===== src/rtl/drive_cmd_arbiter.sv =====
// Drive command arbiter: picks CAM or IR drive source, enforces hold/gap timing,
// IR watchdog and estop override; registered drive code to the motor driver.
//
// Ports:
//   clk_50, reset_n       clock, async active-low reset
//   mode[1:0]             00 IDLE, 01 CAM, 10 IR, 11 IDLE
//   cam_valid, cam_cmd    camera request
//   ir_valid, ir_cmd      IR command pulse
//   estop                 forces STOP while high
//   cmd_out, cmd_valid    registered drive code, change pulse
//   grant                 owning source (00 none, 01 CAM, 10 IR)
//   busy                  high during the STOP gap
//   ir_timeout            IR watchdog expired
module drive_cmd_arbiter #(
    parameter int HOLD_CYCLES    = 2_500_000,
    parameter int GAP_CYCLES     = 500_000,
    parameter int TIMEOUT_CYCLES = 25_000_000
) (
    input  logic       clk_50,
    input  logic       reset_n,
    input  logic [1:0] mode,
    input  logic       cam_valid,
    input  logic [2:0] cam_cmd,
    input  logic       ir_valid,
    input  logic [2:0] ir_cmd,
    input  logic       estop,
    output logic [2:0] cmd_out,
    output logic       cmd_valid,
    output logic [1:0] grant,
    output logic       busy,
    output logic       ir_timeout
);

    localparam logic [2:0] STOP  = 3'b000;
    localparam logic [2:0] LEFT  = 3'b001;
    localparam logic [2:0] RIGHT = 3'b010;
    localparam logic [2:0] SLOW  = 3'b011;
    localparam logic [2:0] FAST  = 3'b101;

    localparam logic [1:0] SRC_NONE = 2'b00;
    localparam logic [1:0] SRC_CAM  = 2'b01;
    localparam logic [1:0] SRC_IR   = 2'b10;

    localparam int HW = (HOLD_CYCLES > 1) ? $clog2(HOLD_CYCLES) : 1;
    localparam int GW = (GAP_CYCLES > 1) ? $clog2(GAP_CYCLES) : 1;
    localparam int TW = (TIMEOUT_CYCLES > 1) ? $clog2(TIMEOUT_CYCLES) : 1;

    localparam logic [HW-1:0] HOLD_LAST = HW'(HOLD_CYCLES - 1);
    localparam logic [GW-1:0] GAP_LAST  = GW'(GAP_CYCLES - 1);
    localparam logic [TW-1:0] TO_LAST   = TW'(TIMEOUT_CYCLES - 1);

    typedef enum logic [1:0] {
        ST_STOPPED,
        ST_DRIVE,
        ST_GAP
    } state_t;

    state_t state, state_nxt;

    logic [2:0]    ir_latch;
    logic [TW-1:0] wd_cnt;
    logic [HW-1:0] hold_cnt, hold_nxt;
    logic [GW-1:0] gap_cnt, gap_nxt;
    logic [2:0]    cmd_nxt;
    logic [1:0]    grant_nxt;
    logic [2:0]    target;
    logic [1:0]    tsrc;
    logic          hold_done, gap_done, conflict;

    // Reserved codes 110/111 are treated as STOP.
    function automatic logic [2:0] norm(input logic [2:0] c);
        return (c > FAST) ? STOP : c;
    endfunction

    function automatic logic is_turn(input logic [2:0] c);
        return (c == LEFT) || (c == RIGHT);
    endfunction

    // IR latch and watchdog; a fresh ir_valid beats expiry on the same cycle.
    always_ff @(posedge clk_50 or negedge reset_n) begin
        if (!reset_n) begin
            ir_latch   <= STOP;
            wd_cnt     <= '0;
            ir_timeout <= 1'b1;
        end else if (ir_valid) begin
            ir_latch   <= norm(ir_cmd);
            wd_cnt     <= '0;
            ir_timeout <= 1'b0;
        end else if (wd_cnt == TO_LAST) begin
            ir_latch   <= STOP;
            ir_timeout <= 1'b1;
        end else begin
            wd_cnt <= wd_cnt + 1'b1;
        end
    end

    always_comb begin
        target = STOP;
        tsrc   = SRC_NONE;
        unique case (1'b1)
            (mode == SRC_CAM): begin
                tsrc   = SRC_CAM;
                target = cam_valid ? norm(cam_cmd) : STOP;
            end
            (mode == SRC_IR): begin
                tsrc   = SRC_IR;
                target = ir_latch;
            end
            default: ;
        endcase
    end

    assign hold_done = (hold_cnt == HOLD_LAST);
    assign gap_done  = (gap_cnt == GAP_LAST);

    // Both codes are non-STOP in DRIVE, so a class change is a turn/fwd flip.
    assign conflict = (is_turn(target) != is_turn(cmd_out))
                   || (is_turn(target) && is_turn(cmd_out)
                       && (target != cmd_out))
                   || (tsrc != grant);

    // State register and registered outputs.
    always_ff @(posedge clk_50 or negedge reset_n) begin
        if (!reset_n) begin
            state     <= ST_STOPPED;
            cmd_out   <= STOP;
            cmd_valid <= 1'b0;
            grant     <= SRC_NONE;
            busy      <= 1'b0;
            hold_cnt  <= '0;
            gap_cnt   <= '0;
        end else begin
            state     <= state_nxt;
            cmd_out   <= cmd_nxt;
            cmd_valid <= (cmd_nxt != cmd_out);
            grant     <= grant_nxt;
            busy      <= (state_nxt == ST_GAP);
            hold_cnt  <= hold_nxt;
            gap_cnt   <= gap_nxt;
        end
    end

    // Next-state logic.
    always_comb begin
        state_nxt = state;
        unique case (state)
            ST_STOPPED: begin
                if (target != STOP && !estop)
                    state_nxt = ST_DRIVE;
            end
            ST_DRIVE: begin
                if (estop)
                    state_nxt = ST_STOPPED;
                else if (tsrc != grant)
                    state_nxt = ST_GAP;
                else if (target == cmd_out || !hold_done)
                    state_nxt = ST_DRIVE;
                else if (target == STOP)
                    state_nxt = ST_STOPPED;
                else if (conflict)
                    state_nxt = ST_GAP;
            end
            ST_GAP: begin
                if (estop)
                    state_nxt = ST_STOPPED;
                else if (gap_done)
                    state_nxt = (target != STOP) ? ST_DRIVE : ST_STOPPED;
            end
            default: state_nxt = ST_STOPPED;
        endcase
    end

    // Output / counter next values.
    always_comb begin
        cmd_nxt   = STOP;
        grant_nxt = SRC_NONE;
        hold_nxt  = '0;
        gap_nxt   = '0;
        unique case (state_nxt)
            ST_DRIVE: begin
                if (state != ST_DRIVE || (hold_done && target != cmd_out)) begin
                    // Fresh entry, or a same-class speed change after hold.
                    cmd_nxt   = target;
                    grant_nxt = tsrc;
                end else begin
                    cmd_nxt   = cmd_out;
                    grant_nxt = grant;
                    hold_nxt  = hold_done ? hold_cnt : hold_cnt + 1'b1;
                end
            end
            ST_GAP: begin
                gap_nxt = (state == ST_GAP) ? gap_cnt + 1'b1 : '0;
            end
            default: ;
        endcase
    end

endmodule


===== config.mk =====
export PLATFORM = ihp-sg13g2
export DESIGN_NAME = drive_cmd_arbiter
export DESIGN_NICKNAME = d
export VERILOG_FILES = /design/src/rtl/drive_cmd_arbiter.sv
export SDC_FILE = /design/constraint.sdc
export NUM_CORES = 1
export LEC_CHECK = 0
export BUFFER_PORTS_ARGS = -buffer_cell sg13g2_buf_1
export CORE_MARGIN = 24
export CORE_UTILIZATION = 46
export DETAILED_ROUTE_END_ITERATION = 16
export PLACE_DENSITY = 0.67
export SYNTH_ARGS = -nofsm -noshare
export SYNTH_HDL_FRONTEND = slang
export SYNTH_SLANG_ARGS = --single-unit

===== constraint.sdc =====
create_clock -name clk_50 -period 1.85 [get_ports clk_50]
set_input_delay 0.0925 -clock clk_50 [delete_from_list [all_inputs] [get_ports clk_50]]
set_output_delay 0.0925 -clock clk_50 [all_outputs]
set_load 0.02 [all_outputs]

==> summary by stage, run 1 <==
Run status
The checks that failed: max-fanout violations. The flow ran to the end, but the final reports show violations.

Critical path
STA classifies the critical path endpoint as a flop. The startpoint type of the worst setup path is a flop. The required arrival time at the worst endpoint is about 2 ns. Along the worst path, the maximum fanout reaches 6. The arrival time reported for the critical path endpoint is 1.90 ns. The highest-delay cell along the critical path is sg13g2_a221oi_1. Counting stages on the worst path, the most repeated cell is sg13g2_a221oi_1. Traced cell by cell, the critical path runs through and4_1 -> and2_1 -> nand4_1 -> a221oi_1 -> nor3_1 -> a221oi_1 -> buf_2 -> buf_1 -> nor2b_2.

By startpoint and endpoint, the worst setup path is classified as flop to flop. The delay of the slowest cell on the worst path is 0.24 ns.

CTS
CTS placed an instance of sg13g2_buf_4 at the clock tree root. The number of cells upsized or downsized after cts is 0. The number of clock buffers added by TritonCTS is 17. Clock tree synthesis found a total of 78 sinks. TritonCTS built the clock tree. The count of H-tree levels built during CTS is 4.

Clock-pin slew was measured on the worst setup and hold paths at 0.03 ns. The clock reaches the later pin of the worst-skew pair after 0.33 ns. The number of buffers on the longest clock path is 2.

Timing
The final sum of negative setup slack is 0 ns. Derived from the worst setup path, the maximum achievable clock frequency is between 0.5 and 0.6 GHz. The relative slew slack is 89.7%. The number of pins exceeding their max-slew limit in the final report is 0. The number of max-fanout violations in the final report is 1. Across the routed clock network, the largest skew measured is around 0.0063 ns. The minimum clock period after layout is 1.69 ns. Setup violations remaining at the end of the flow were counted as 0. The final clock period utilization by the worst path is 91.5%.

Setup repair after global routing left no endpoint under its margin. The number of hold-slack violations in the final timing report is 0. The transition time of the tightest slew-check pin is 0.259 ns.

Logic synthesis
The gate count of the mapped netlist is 452. The yosys synthesis warning count is 1. In this run, distinct cell masters in the synthesized netlist total 30. The synthesized area per cell is 16.8 µm².

The flip-flop and latch count after synthesis is 78. Sequential cells were found to cover 50.3% of the synthesized design area. For this run, the leading register cell type out of synthesis is sg13g2_dfrbpq_1. The cell area that synthesis handed to floorplanning was 7600 µm². The net count after synthesis is around 470.

Global routing
The number of antenna violations at the first check in global routing is 0. Across every metal layer, demand over resource in global routing totals under 10%. The via count of the first global-routing pass was between 3,000 and 4,000. The first-pass GRT wire length is 18.9 mm. The final global-route overflow total is 0. The largest net degree at the start of global routing is 17.

Power and ir drop
The leakage power is 516 nW. The total power per unit cell area is between 400 and 500 nW/µm². The worst-case IR drop observed on VDD is roughly 7200 µV.

Min path
The type of the worst min-delay path is primary input to flop.

Drt
The DRC marker count from the first detailed-route iteration is ~160. After detailed routing, the average wire length per cell comes to 22.1 µm. The via density per instance is just over 6.

The routed layout has between 3,000 and 4,000 vias. In this run the remaining antenna-violating nets after routing total 0. The post-detailed-routing wire length is 11.3 mm.

In the routed design, unresolved DRC markers number 0. The count of TritonRoute iterations in the first routing pass is 4.

Floorplan
The starting density of the core is a little under half. The tap cell instance count is 0. 21 I/O pins were placed. The die is 176 µm tall. After floorplanning, the core was divided into 33 placement rows. The floorplan step defined a die boundary enclosing 31,200 µm². The region available for standard cell placement spans 16,000 µm².

The die is 176 µm wide.

Finish
The relative area change from synthesis to final layout is 9.03%. The final layout contains 524 nets. In the layout the commonest cells are sg13g2_dfrbpq_1 (78), sg13g2_nor2_1 (59), sg13g2_buf_1 (53), sg13g2_and2_1 (40), sg13g2_xnor2_1 (38). The area of the multi-input gates is 3440 µm². The sequential cell area is 3820 µm². Measured on the finished design, the core utilization comes to 51.8%. The most common cell after layout, fill and taps aside is sg13g2_dfrbpq_1.

The fill cell total of the finished layout is 907. The diode insertion count for antenna repair is 0. The proportion of layout cells with a drive suffix above 1 is 4.89%.

Placement
The global placer's final weighted congestion is a little over 0.5. Once detailed placement completed, the half-perimeter wirelength came to between 8 and 9 mm. The total of buffers placed on input and output ports is 20.

Flow run
Across the run, the number of max-cap violations was 0.
[worst paths after layout]
kind | startpoint | endpoint | slack, ns | cells after the start
max reg2reg | gap_cnt[0]$_DFF_PN0_ | hold_cnt[8]$_DFFE_PN0P_ | 0.16 | 9
max | gap_cnt[0]$_DFF_PN0_ | hold_cnt[8]$_DFFE_PN0P_ | 0.16 | 9
min | estop | busy$_DFF_PN0_ | 0.05 | 4
min reg2reg | gap_cnt[0]$_DFF_PN0_ | gap_cnt[0]$_DFF_PN0_ | 0.31 | 1
max in group asynchronous | reset_n | wd_cnt[18]$_DFFE_PN0P_ | 1.26 | 3
min in group asynchronous | reset_n | gap_cnt[2]$_DFF_PN0_ | 0.10 | 1
[cell type report]
type,instances,area share (%)
Clock buffer,17,4.73
Clock inverter,2,0.131
Inverter,19,1.25
Multi-Input combinational cell,333,41.6
Sequential cell,78,46.1
Timing Repair Buffer,62,6.16
[cell usage after synthesis (5+ instances only)]
library cell      n  share of area, %
sg13g2_xor2_1    20               3.8
sg13g2_nor3_1    11               1.3
sg13g2_xnor2_1   38               7.3
sg13g2_nand2b_1   9               1.1
sg13g2_a221oi_1   5              0.96
sg13g2_nor2_1    59               5.6
sg13g2_nand4_1   13               1.9
sg13g2_dfrbpq_1  78                50
sg13g2_nand2_1   35               3.3
sg13g2_mux2_1     6               1.4
sg13g2_nand3_1   15               1.8
sg13g2_a21oi_1   13               1.6
sg13g2_buf_1     17               1.6
sg13g2_inv_1     19               1.4
sg13g2_o21ai_1   13               1.6
sg13g2_nor4_1    11               1.6
sg13g2_nand3b_1   6               1.0
sg13g2_nor2b_1    9               1.1
sg13g2_and3_1     6               1.0
sg13g2_and4_1     6               1.1
sg13g2_and2_1    40               4.8
[worst max-delay path, delay by kind of cell, from the launching register on]
| kind | cells | cell delay, ns |
|---|---|---|
| flops | 1 | 0.22 |
| buf+inv | 2 | 0.26 |
| compound gates | 2 | 0.40 |
| simple gates | 5 | 0.72 |
[where the power goes]
group | internal (mW) | switching, mW
Combinational | 0.0758 | 0.111
Sequential | 2.31 | 0.0168
Clock | 0.654 | 0.422
[metrics by stage]
stage / setup WS [ns] / std cells / total power [mW] / cell area [µm²] / hold WS (ns)
final: 0.158 / 511 / 3.59 / 8280 / 0.0467
after CTS: 0.0689 / 510 / 3.62 / 8270 / 0.0414
after detailed placement: 0.0318 / 485 / 2.53 / 7770 / 0.265
after floorplan: 0.254 / 452 / 2.46 / 7600 / 0.173
after global routing: 0.0152 / 511 / 3.71 / 8280 / 0.0433
after global placement: 0.156 / 485 / 2.53 / 7770 / 0.263
[registers in the layout, summed over array words and instances (netlist names)]
| name | flops |
|---|---|
| grant | 2 |
| state | 1 |
| busy | 1 |
| gap_cnt | 19 |
| ir_timeout | 1 |
| cmd_out | 3 |
| hold_cnt | 22 |
| wd_cnt | 25 |
| cmd_valid | 1 |
| ir_latch | 3 |
[cell families after synthesis]
group / Yosys count / share of synthesized area [%]
AND/OR/NAND/NOR: 232 / 27.8
flip-flops: 78 / 50.3
XOR/XNOR: 58 / 11.1
buffers and inverters: 41 / 4.35
AO/OA/AOI/OAI: 37 / 5.02
multiplexers: 6 / 1.43
[routing by layer]
layer	routed length [µm]	global-route usage, %	vias up
Metal1	-	-	1686
Metal2	6130	13.1	1388
Metal3	4850	8.18	52
Metal4	306	0.0725	0
Metal5	0	0	-
[repair_timing]
action,4_1_cts,5_1_grt
setup endpoints to repair,0,20
hold endpoints to repair,7,0
hold buffers,6,0
setup buffers,0,1
Note: power is estimated with default switching activity, not from simulation.
==> run 2, diff against run 1 <==
PLACE_DENSITY = default   (was 0.67)
==> run 2 against run 1 <==
The run still ends with max-fanout violations unresolved. Register-to-register slack about the same. Clock-buffer cell count unchanged. Fmax about the same. Clock power about the same.
==> summary by stage, run 2 (synthesized netlist as in run 1, its figures left out) <==
Run status
The run finished, with violations left. The final reports fail on max-fanout violations.

Floorplan
The total core area is 16,000 µm². 21 I/O pins were placed. The starting density of the core is 47.5%.

The floorplan step defined a die boundary enclosing 31,200 µm². The die is 176 µm wide. After floorplanning, the core was divided into 33 placement rows. The flow inserted 0 tap cells. The vertical die dimension is 176 µm.

Finish
0 antenna diodes ended up in the layout. The net total in the final layout is 522. Of the cells placed in the final design, the portion with a size suffix greater than 1 is 4.91%.

The register with the most flip-flops in the layout has 25 of them. Counting the fill cells in the layout gives 901. In the final layout, the multi-input gates occupy 3440 µm². Leaving out fill and tap cells, the most frequent cells in the layout are sg13g2_dfrbpq_1 (78), sg13g2_nor2_1 (59), sg13g2_buf_1 (53), sg13g2_and2_1 (40), sg13g2_xnor2_1 (38). The largest registers in the layout are wd_cnt: 25 flops, hold_cnt: 22 flops, gap_cnt: 19 flops.

The sequential cells in the finished layout cover a total of 3820 µm². Relative to the synthesized area, the layout overhead comes to 8.60%. The library cell used most frequently in the layout, excluding fill and tap cells, is sg13g2_dfrbpq_1.

Cells fill between 50% and 60% of the core in the end. The register containing the most flip-flops in the final layout is wd_cnt.

Timing
Final hold analysis gives a worst-case slack of between 0.01 and 0.015 ns. The final clock period utilization by the worst path is 91.4%. At the pin with the least slew margin, the transition time is 0.308 ns. The number of pins exceeding their max-slew limit in the final report is 0. Measured against its own limit, the worst slew margin works out to 87.7%. The worst setup skew after layout is 0.00512 ns. The number of hold-slack violations in the final timing report came to 0.

Setup repair after global routing could not meet its margin everywhere. The number of max-fanout violations in the final report is 1. The clock period could shrink to 1.69 ns. Setup violations remaining at the end of the flow were counted as 0. Derived from the worst setup path, the maximum achievable clock frequency is between 0.5 and 0.6 GHz.

Drt
The post-detailed-routing wire length is 11.3 mm. The routed length per instance is 22.2 µm. The via density per instance is 6.11. The number of remaining DRC errors is 0. After the first detailed-routing iteration, the DRC count stood at 137. The count of TritonRoute iterations in the first routing pass is 4. The remaining number of nets flagged by the antenna check after routing is 0. The routed via count is 3,108.

Power and ir drop
For this design the ratio of total power to cell area is 435 nW/µm². The analysis attributes to cell leakage a power of 519 nW. The peak ir drop on the vdd network is 5460 µV.

Critical path
Data on the critical path arrives at its endpoint at about 1.9 ns. At the worst endpoint, the required time is 2.07 ns. The capturing element type of the critical path is a flop. By startpoint and endpoint, the worst setup path is classified as flop to flop. The worst setup path is launched from a flop. The number of cells on the worst reg-to-reg path is 7.

Along the worst path, the maximum fanout reaches 6.

Global routing
The final global-route overflow total is 0. The number of antenna violations at the first check in global routing is 0. The via count of the first global-routing pass is 3,191. The first global-routing pass estimated 18.7 mm of wire. Entering global routing, the biggest net connects 17 pins. The global-route usage over all layers is 5.18%.

CTS
Clock-pin slew was measured on the worst setup and hold paths at around 0.030 ns. In this run the clock root is driven by a sg13g2_buf_4. Counting every sink on the clock net gives 78. The CTS tree is built. TritonCTS created 17 clock buffers. No sink is reached through more buffers than the 2 on the longest clock path.

The clock tree synthesis step divided the H-tree into 4 levels. Clock latency on the worst-skew pair, taken at its later pin, is 0.33 ns.

Placement
The global placer's final weighted congestion is 0.498. Port buffering added 20 buffers. The final HPWL from detailed placement is 8.77 mm.

Flow run
The number of max-cap violations is 0.

Min path
The type of the worst min-delay path is primary input to flop. The number of instances on the worst hold path is 2.
==> run 2: cell type report <==
cell class              instances  share of cell area (%)
clock inverters                 2                   0.132
inverters                      19                    1.25
clock buffers                  17                    4.75
flip-flops and latches         78                    46.3
multi-input cells             333                    41.8
repair buffers                 60                    5.79
==> run 2: critical path: stages, from the launching register on <==
cell and delay (ns):
sg13g2_dfrbpq_1 0.22, sg13g2_and4_1 0.23, sg13g2_and4_1 0.24, sg13g2_nand4_1 0.21, sg13g2_nor4_2 0.29, sg13g2_nand4_1 0.19, sg13g2_xnor2_1 0.11, sg13g2_and2_1 0.10
==> run 2: where the power goes <==
part / internal, mW / total, mW / switching [mW]
Sequential: 2.31 / 2.33 / 0.0158
Clock: 0.654 / 1.08 / 0.422
Combinational: 0.0739 / 0.184 / 0.110
==> run 2: repair_timing <==
action / CTS / global route
setup endpoints to repair: 0 / 21
hold endpoints to repair: 3 / 0
setup buffers: 0 / 1
hold buffers: 4 / 0
resized for setup: 0 / 3
==> run 2: worst paths after layout <==
check                                        start                       end  slack, ns
setup / recovery           hold_cnt[1]$_DFFE_PN0P_  hold_cnt[21]$_DFFE_PN0P_       0.16
hold / removal                            ir_valid    wd_cnt[18]$_DFFE_PN0P_       0.01
setup reg to reg           hold_cnt[1]$_DFFE_PN0P_  hold_cnt[21]$_DFFE_PN0P_       0.16
hold reg to reg             ir_timeout$_DFFE_PN1P_    ir_timeout$_DFFE_PN1P_       0.31
max in group asynchronous                  reset_n        state[0]$_DFF_PN0_       1.29
min in group asynchronous                  reset_n    ir_timeout$_DFFE_PN1P_       0.20
==> run 2: layer usage <==
layer	GRT usage (%)	wire [µm]	vias to the layer above
Metal4	0	259	0
Metal2	12.3	5830	1367
Metal3	8.76	5220	60
Metal1	-	-	1681
Metal5	0	0	-
==> run 2: metrics by stage <==
step / area, µm² / total power, mW / TNS, ns / instances / setup slack [ns]
4_1_cts: 8240 / 3.62 / 0 / 508 / 0.130
6_report: 8250 / 3.59 / 0 / 509 / 0.159
5_1_grt: 8250 / 3.70 / -0.00404 / 509 / -0.00404
2_1_floorplan: 7600 / 2.46 / 0 / 452 / 0.254
3_5_place_dp: 7770 / 2.53 / 0 / 485 / 0.117
3_3_place_gp: 7770 / 2.53 / 0 / 485 / 0.160
==> run 3, diff against run 2 <==
--- a/config.mk
+++ b/config.mk
@@ -7,4 +7,5 @@
 export LEC_CHECK = 0
 export BUFFER_PORTS_ARGS = -buffer_cell sg13g2_buf_1
+export CAP_MARGIN = 20
 export CORE_MARGIN = 24
 export CORE_UTILIZATION = 46
==> constraint.sdc (replaced) <==
create_clock -name clk_50 -period 1.85 [get_ports clk_50]
set_input_delay 0.2775 -clock clk_50 [delete_from_list [all_inputs] [get_ports clk_50]]
set_output_delay 0.2775 -clock clk_50 [all_outputs]
set_load 0.02 [all_outputs]
==> run 3 against run 2 <==
The run still ends with max-fanout violations unresolved. Utilization increased by 0.44 points. Via count is 1.4% higher. Die area stayed put. Cell area grew 0.86%. First-iteration DRC count increased by 18%. Non-clock buffer count grew 8. Total power up 0.34%. Sequential share of layout area is 0.39 points lower. Critical path depth is 2 higher. Fmax is 2.1% lower. Clock-buffer cell count unchanged. Sequential power hardly changed. Critical endpoint is now hold_cnt[14]$_DFFE_PN0P_. Highest routed layer is now Metal5.
==> summary by stage, run 3 (synthesized netlist as in run 1, its figures left out) <==
CTS
The cell chosen for the clock root is sg13g2_buf_4. The number of buffers on the longest clock path is 2. The number of hold-repair buffers added at the cts stage is 0. The count of H-tree levels built during CTS is 4. The clock drives 78 sinks. The later pin in the worst-skew pair is clocked with a latency of about 0.34 ns.

After clock tree synthesis, the clock-pin slew on the worst setup and hold paths is approximately 0.030 ns. The total clock buffers created by CTS is 17. The CTS tree is built.

Placement
The final HPWL from detailed placement is 8.89 mm. Counting tap cells, the placed design contains a total of 493 instances. The congestion estimate from routability-driven global placement came to 0.485. The total cell area at the placement stage is 7870 µm². The count of buffers added on input and output ports is 20. At the placement stage, the worst setup path has a slack of between 0.05 and 0.06 ns.

Drt
The count of TritonRoute iterations in the first routing pass is 4. In the routed design, unresolved DRC markers number 0. Summed over all layers, the routed wires come to 11.6 mm. The Metal3 layer wire length in the routed design is 5.16 mm. The detailed router finished its first iteration with approximately 160 violations.

The total length of routed Metal4 wires is 217 µm. The routed layout has around 3,200 vias. In the final routing, the length of wire on Metal2 measures a little over 6 mm. After detailed routing, the average wire length per cell comes to around 22 µm. Dividing the detail-routed via count by the number of cells gives ~6.1. The detail route stage leaves a number of antenna-violating nets equal to 0.

Finish
In the final design database the tool counted 530 nets. Leaving out fill and tap cells, the most frequent cell in the layout is sg13g2_dfrbpq_1. The proportion of layout cells with a drive suffix above 1 is 6.00%. The top cell types in the final layout, fill and taps aside, are sg13g2_dfrbpq_1 (78), sg13g2_buf_1 (60), sg13g2_nor2_1 (59), sg13g2_and2_1 (40), sg13g2_xnor2_1 (38). 0 antenna diodes ended up in the layout. The finished layout holds 517 standard cells, fillers aside. The largest registers in the layout are wd_cnt: 25 flops, hold_cnt: 22 flops, gap_cnt: 19 flops. From synthesis to final layout, the design area changed by 9.53%.

The register containing the most flip-flops in the final layout is wd_cnt. The register with the most flip-flops in the layout has 25 of them. With fillers left out, the area of the finished cells amounts to 8320 µm².

Floorplan
The width of the die is approximately 180 µm. The number of top-level pins is 21. The die covers between 30,000 and 40,000 µm². Once the floorplan was initialized, standard cells occupied approximately 48% of the core. The flow inserted 0 tap cells. The total number of placement rows is 33. The floorplan step defined a core boundary enclosing 16,000 µm². The vertical die dimension is 176 µm.

Power and ir drop
In this run the static leakage power is 513 nW. VDD sags by at most about 4300 µV. Power spread over the standard cell area amounts to 433 nW/µm².

Critical path
The signal on the critical path passes through and4_1 -> and2_1 -> nand4_1 -> a221oi_1 -> nor3_1 -> a221oi_1 -> buf_2 -> buf_8 -> and2_1. Data arrives at the worst endpoint at 1.95 ns. The buffer and inverter count on the worst path is 2. STA classifies the critical path endpoint as a flop.

In this design, the largest share of critical-path delay is due to simple AND/OR/NAND/NOR gates. STA puts the critical path data required time at 2.07 ns. For this design, the slowest cell found on the critical path is sg13g2_a221oi_1. The startpoint type of the worst setup path is a flop. The highest fanout seen on the critical path is 8.

The delay of the slowest cell on the worst path is roughly 0.27 ns. The startpoint-to-endpoint class of the critical path is flop to flop.

Global routing
The number of antenna violations at the first check in global routing is 0. The via count of the first global-routing pass was 3,219. After global routing the overflow that remains totals 0.

The first-pass GRT wire length is 19.1 mm. Entering global routing, the biggest net connects 17 pins. The global-route usage over all layers is 5.33%.

Min path
The type of the worst min-delay path is primary input to flop.

Timing
The worst setup skew after layout is 0.00765 ns. At the pin with the least slew margin, the transition time is around 0.26 ns. The number of hold-slack violations in the final timing report is 0. Setup violations remaining at the end of the flow were counted as 0. Setup repair after global routing left no endpoint under its margin. The minimum clock period after layout is between 1.5 and 2 ns. The final worst slack is 0.122 ns. Setup total negative slack on the finished layout was measured at 0 ns.

The number of pins exceeding their max-slew limit in the final report came to 0. Of the available clock period, the critical path in the final layout requires between 90 and 100%. The relative slew slack is 89.7%. The number of max-fanout violations in the final report is 1. Static timing analysis puts the maximum clock frequency at 0.579 GHz.

Run status
The flow ran to the end, but the final reports show violations. The final reports fail on max-fanout violations.

Flow run
The number of max-cap violations is 0.
run 3: cell type report:
class                   instances  area [µm²]
fillers                       917        7670
flip-flops and latches         78        3820
multi-input cells             333        3450
repair buffers                 68         537
clock buffers                  17         392
inverters                      19         103
clock inverters                 2        10.9
run 3: final timing paths:
check	start	endpoint	slack, ns	cells past startpoint
min in group asynchronous	reset_n	wd_cnt[12]$_DFFE_PN0P_	0.26	1
worst max register to register	gap_cnt[0]$_DFF_PN0_	hold_cnt[14]$_DFFE_PN0P_	0.12	9
max in group asynchronous	reset_n	hold_cnt[5]$_DFFE_PN0P_	1.14	3
worst min-delay path	ir_cmd[0]	ir_latch[0]$_DFFE_PN0P_	0.13	3
worst max-delay path	gap_cnt[0]$_DFF_PN0_	hold_cnt[14]$_DFFE_PN0P_	0.12	9
worst min register to register	ir_latch[2]$_DFFE_PN0P_	ir_latch[2]$_DFFE_PN0P_	0.31	2
run 3: what timing repair did:
action | in CTS | in global routing
setup endpoints to repair | 0 | 13
setup buffers | 0 | 5
hold endpoints to repair | 0 | 0
gates resized for setup | 0 | 1
run 3: metal layers:
| layer | share of wire (%) | up-vias | global-route usage (%) |
|---|---|---|---|
| Metal1 | - | 1692 | - |
| Metal2 | 53 | 1414 | 13.2 |
| Metal3 | 45 | 44 | 8.56 |
| Metal4 | 1.9 | 2 | 0.0580 |
| Metal5 | 0.017 | - | 0 |
run 3: worst min-delay path: stages:
cell and delay (ns):
sg13g2_buf_1 0.06, sg13g2_nand3_1 0.04, sg13g2_o21ai_1 0.04
run 3: per-stage QoR:
| step | hold WS (ns) | util, % | total power, mW |
|---|---|---|---|
| after floorplan | 0.281 | - | 2.46 |
| after global placement | 0.301 | 49.2 | 2.54 |
| after detailed placement | 0.302 | 49.2 | 2.54 |
| after CTS | 0.117 | 51.7 | 3.63 |
| after global routing | 0.128 | 52.0 | 3.72 |
| final | 0.127 | 52.0 | 3.60 |
run 3: power breakdown:
part	internal (mW)	total (mW)	switching [mW]
sequential	2.31	2.32	0.0147
clock	0.655	1.08	0.430
combinational	0.0773	0.189	0.112
total	3.04	3.60	0.556
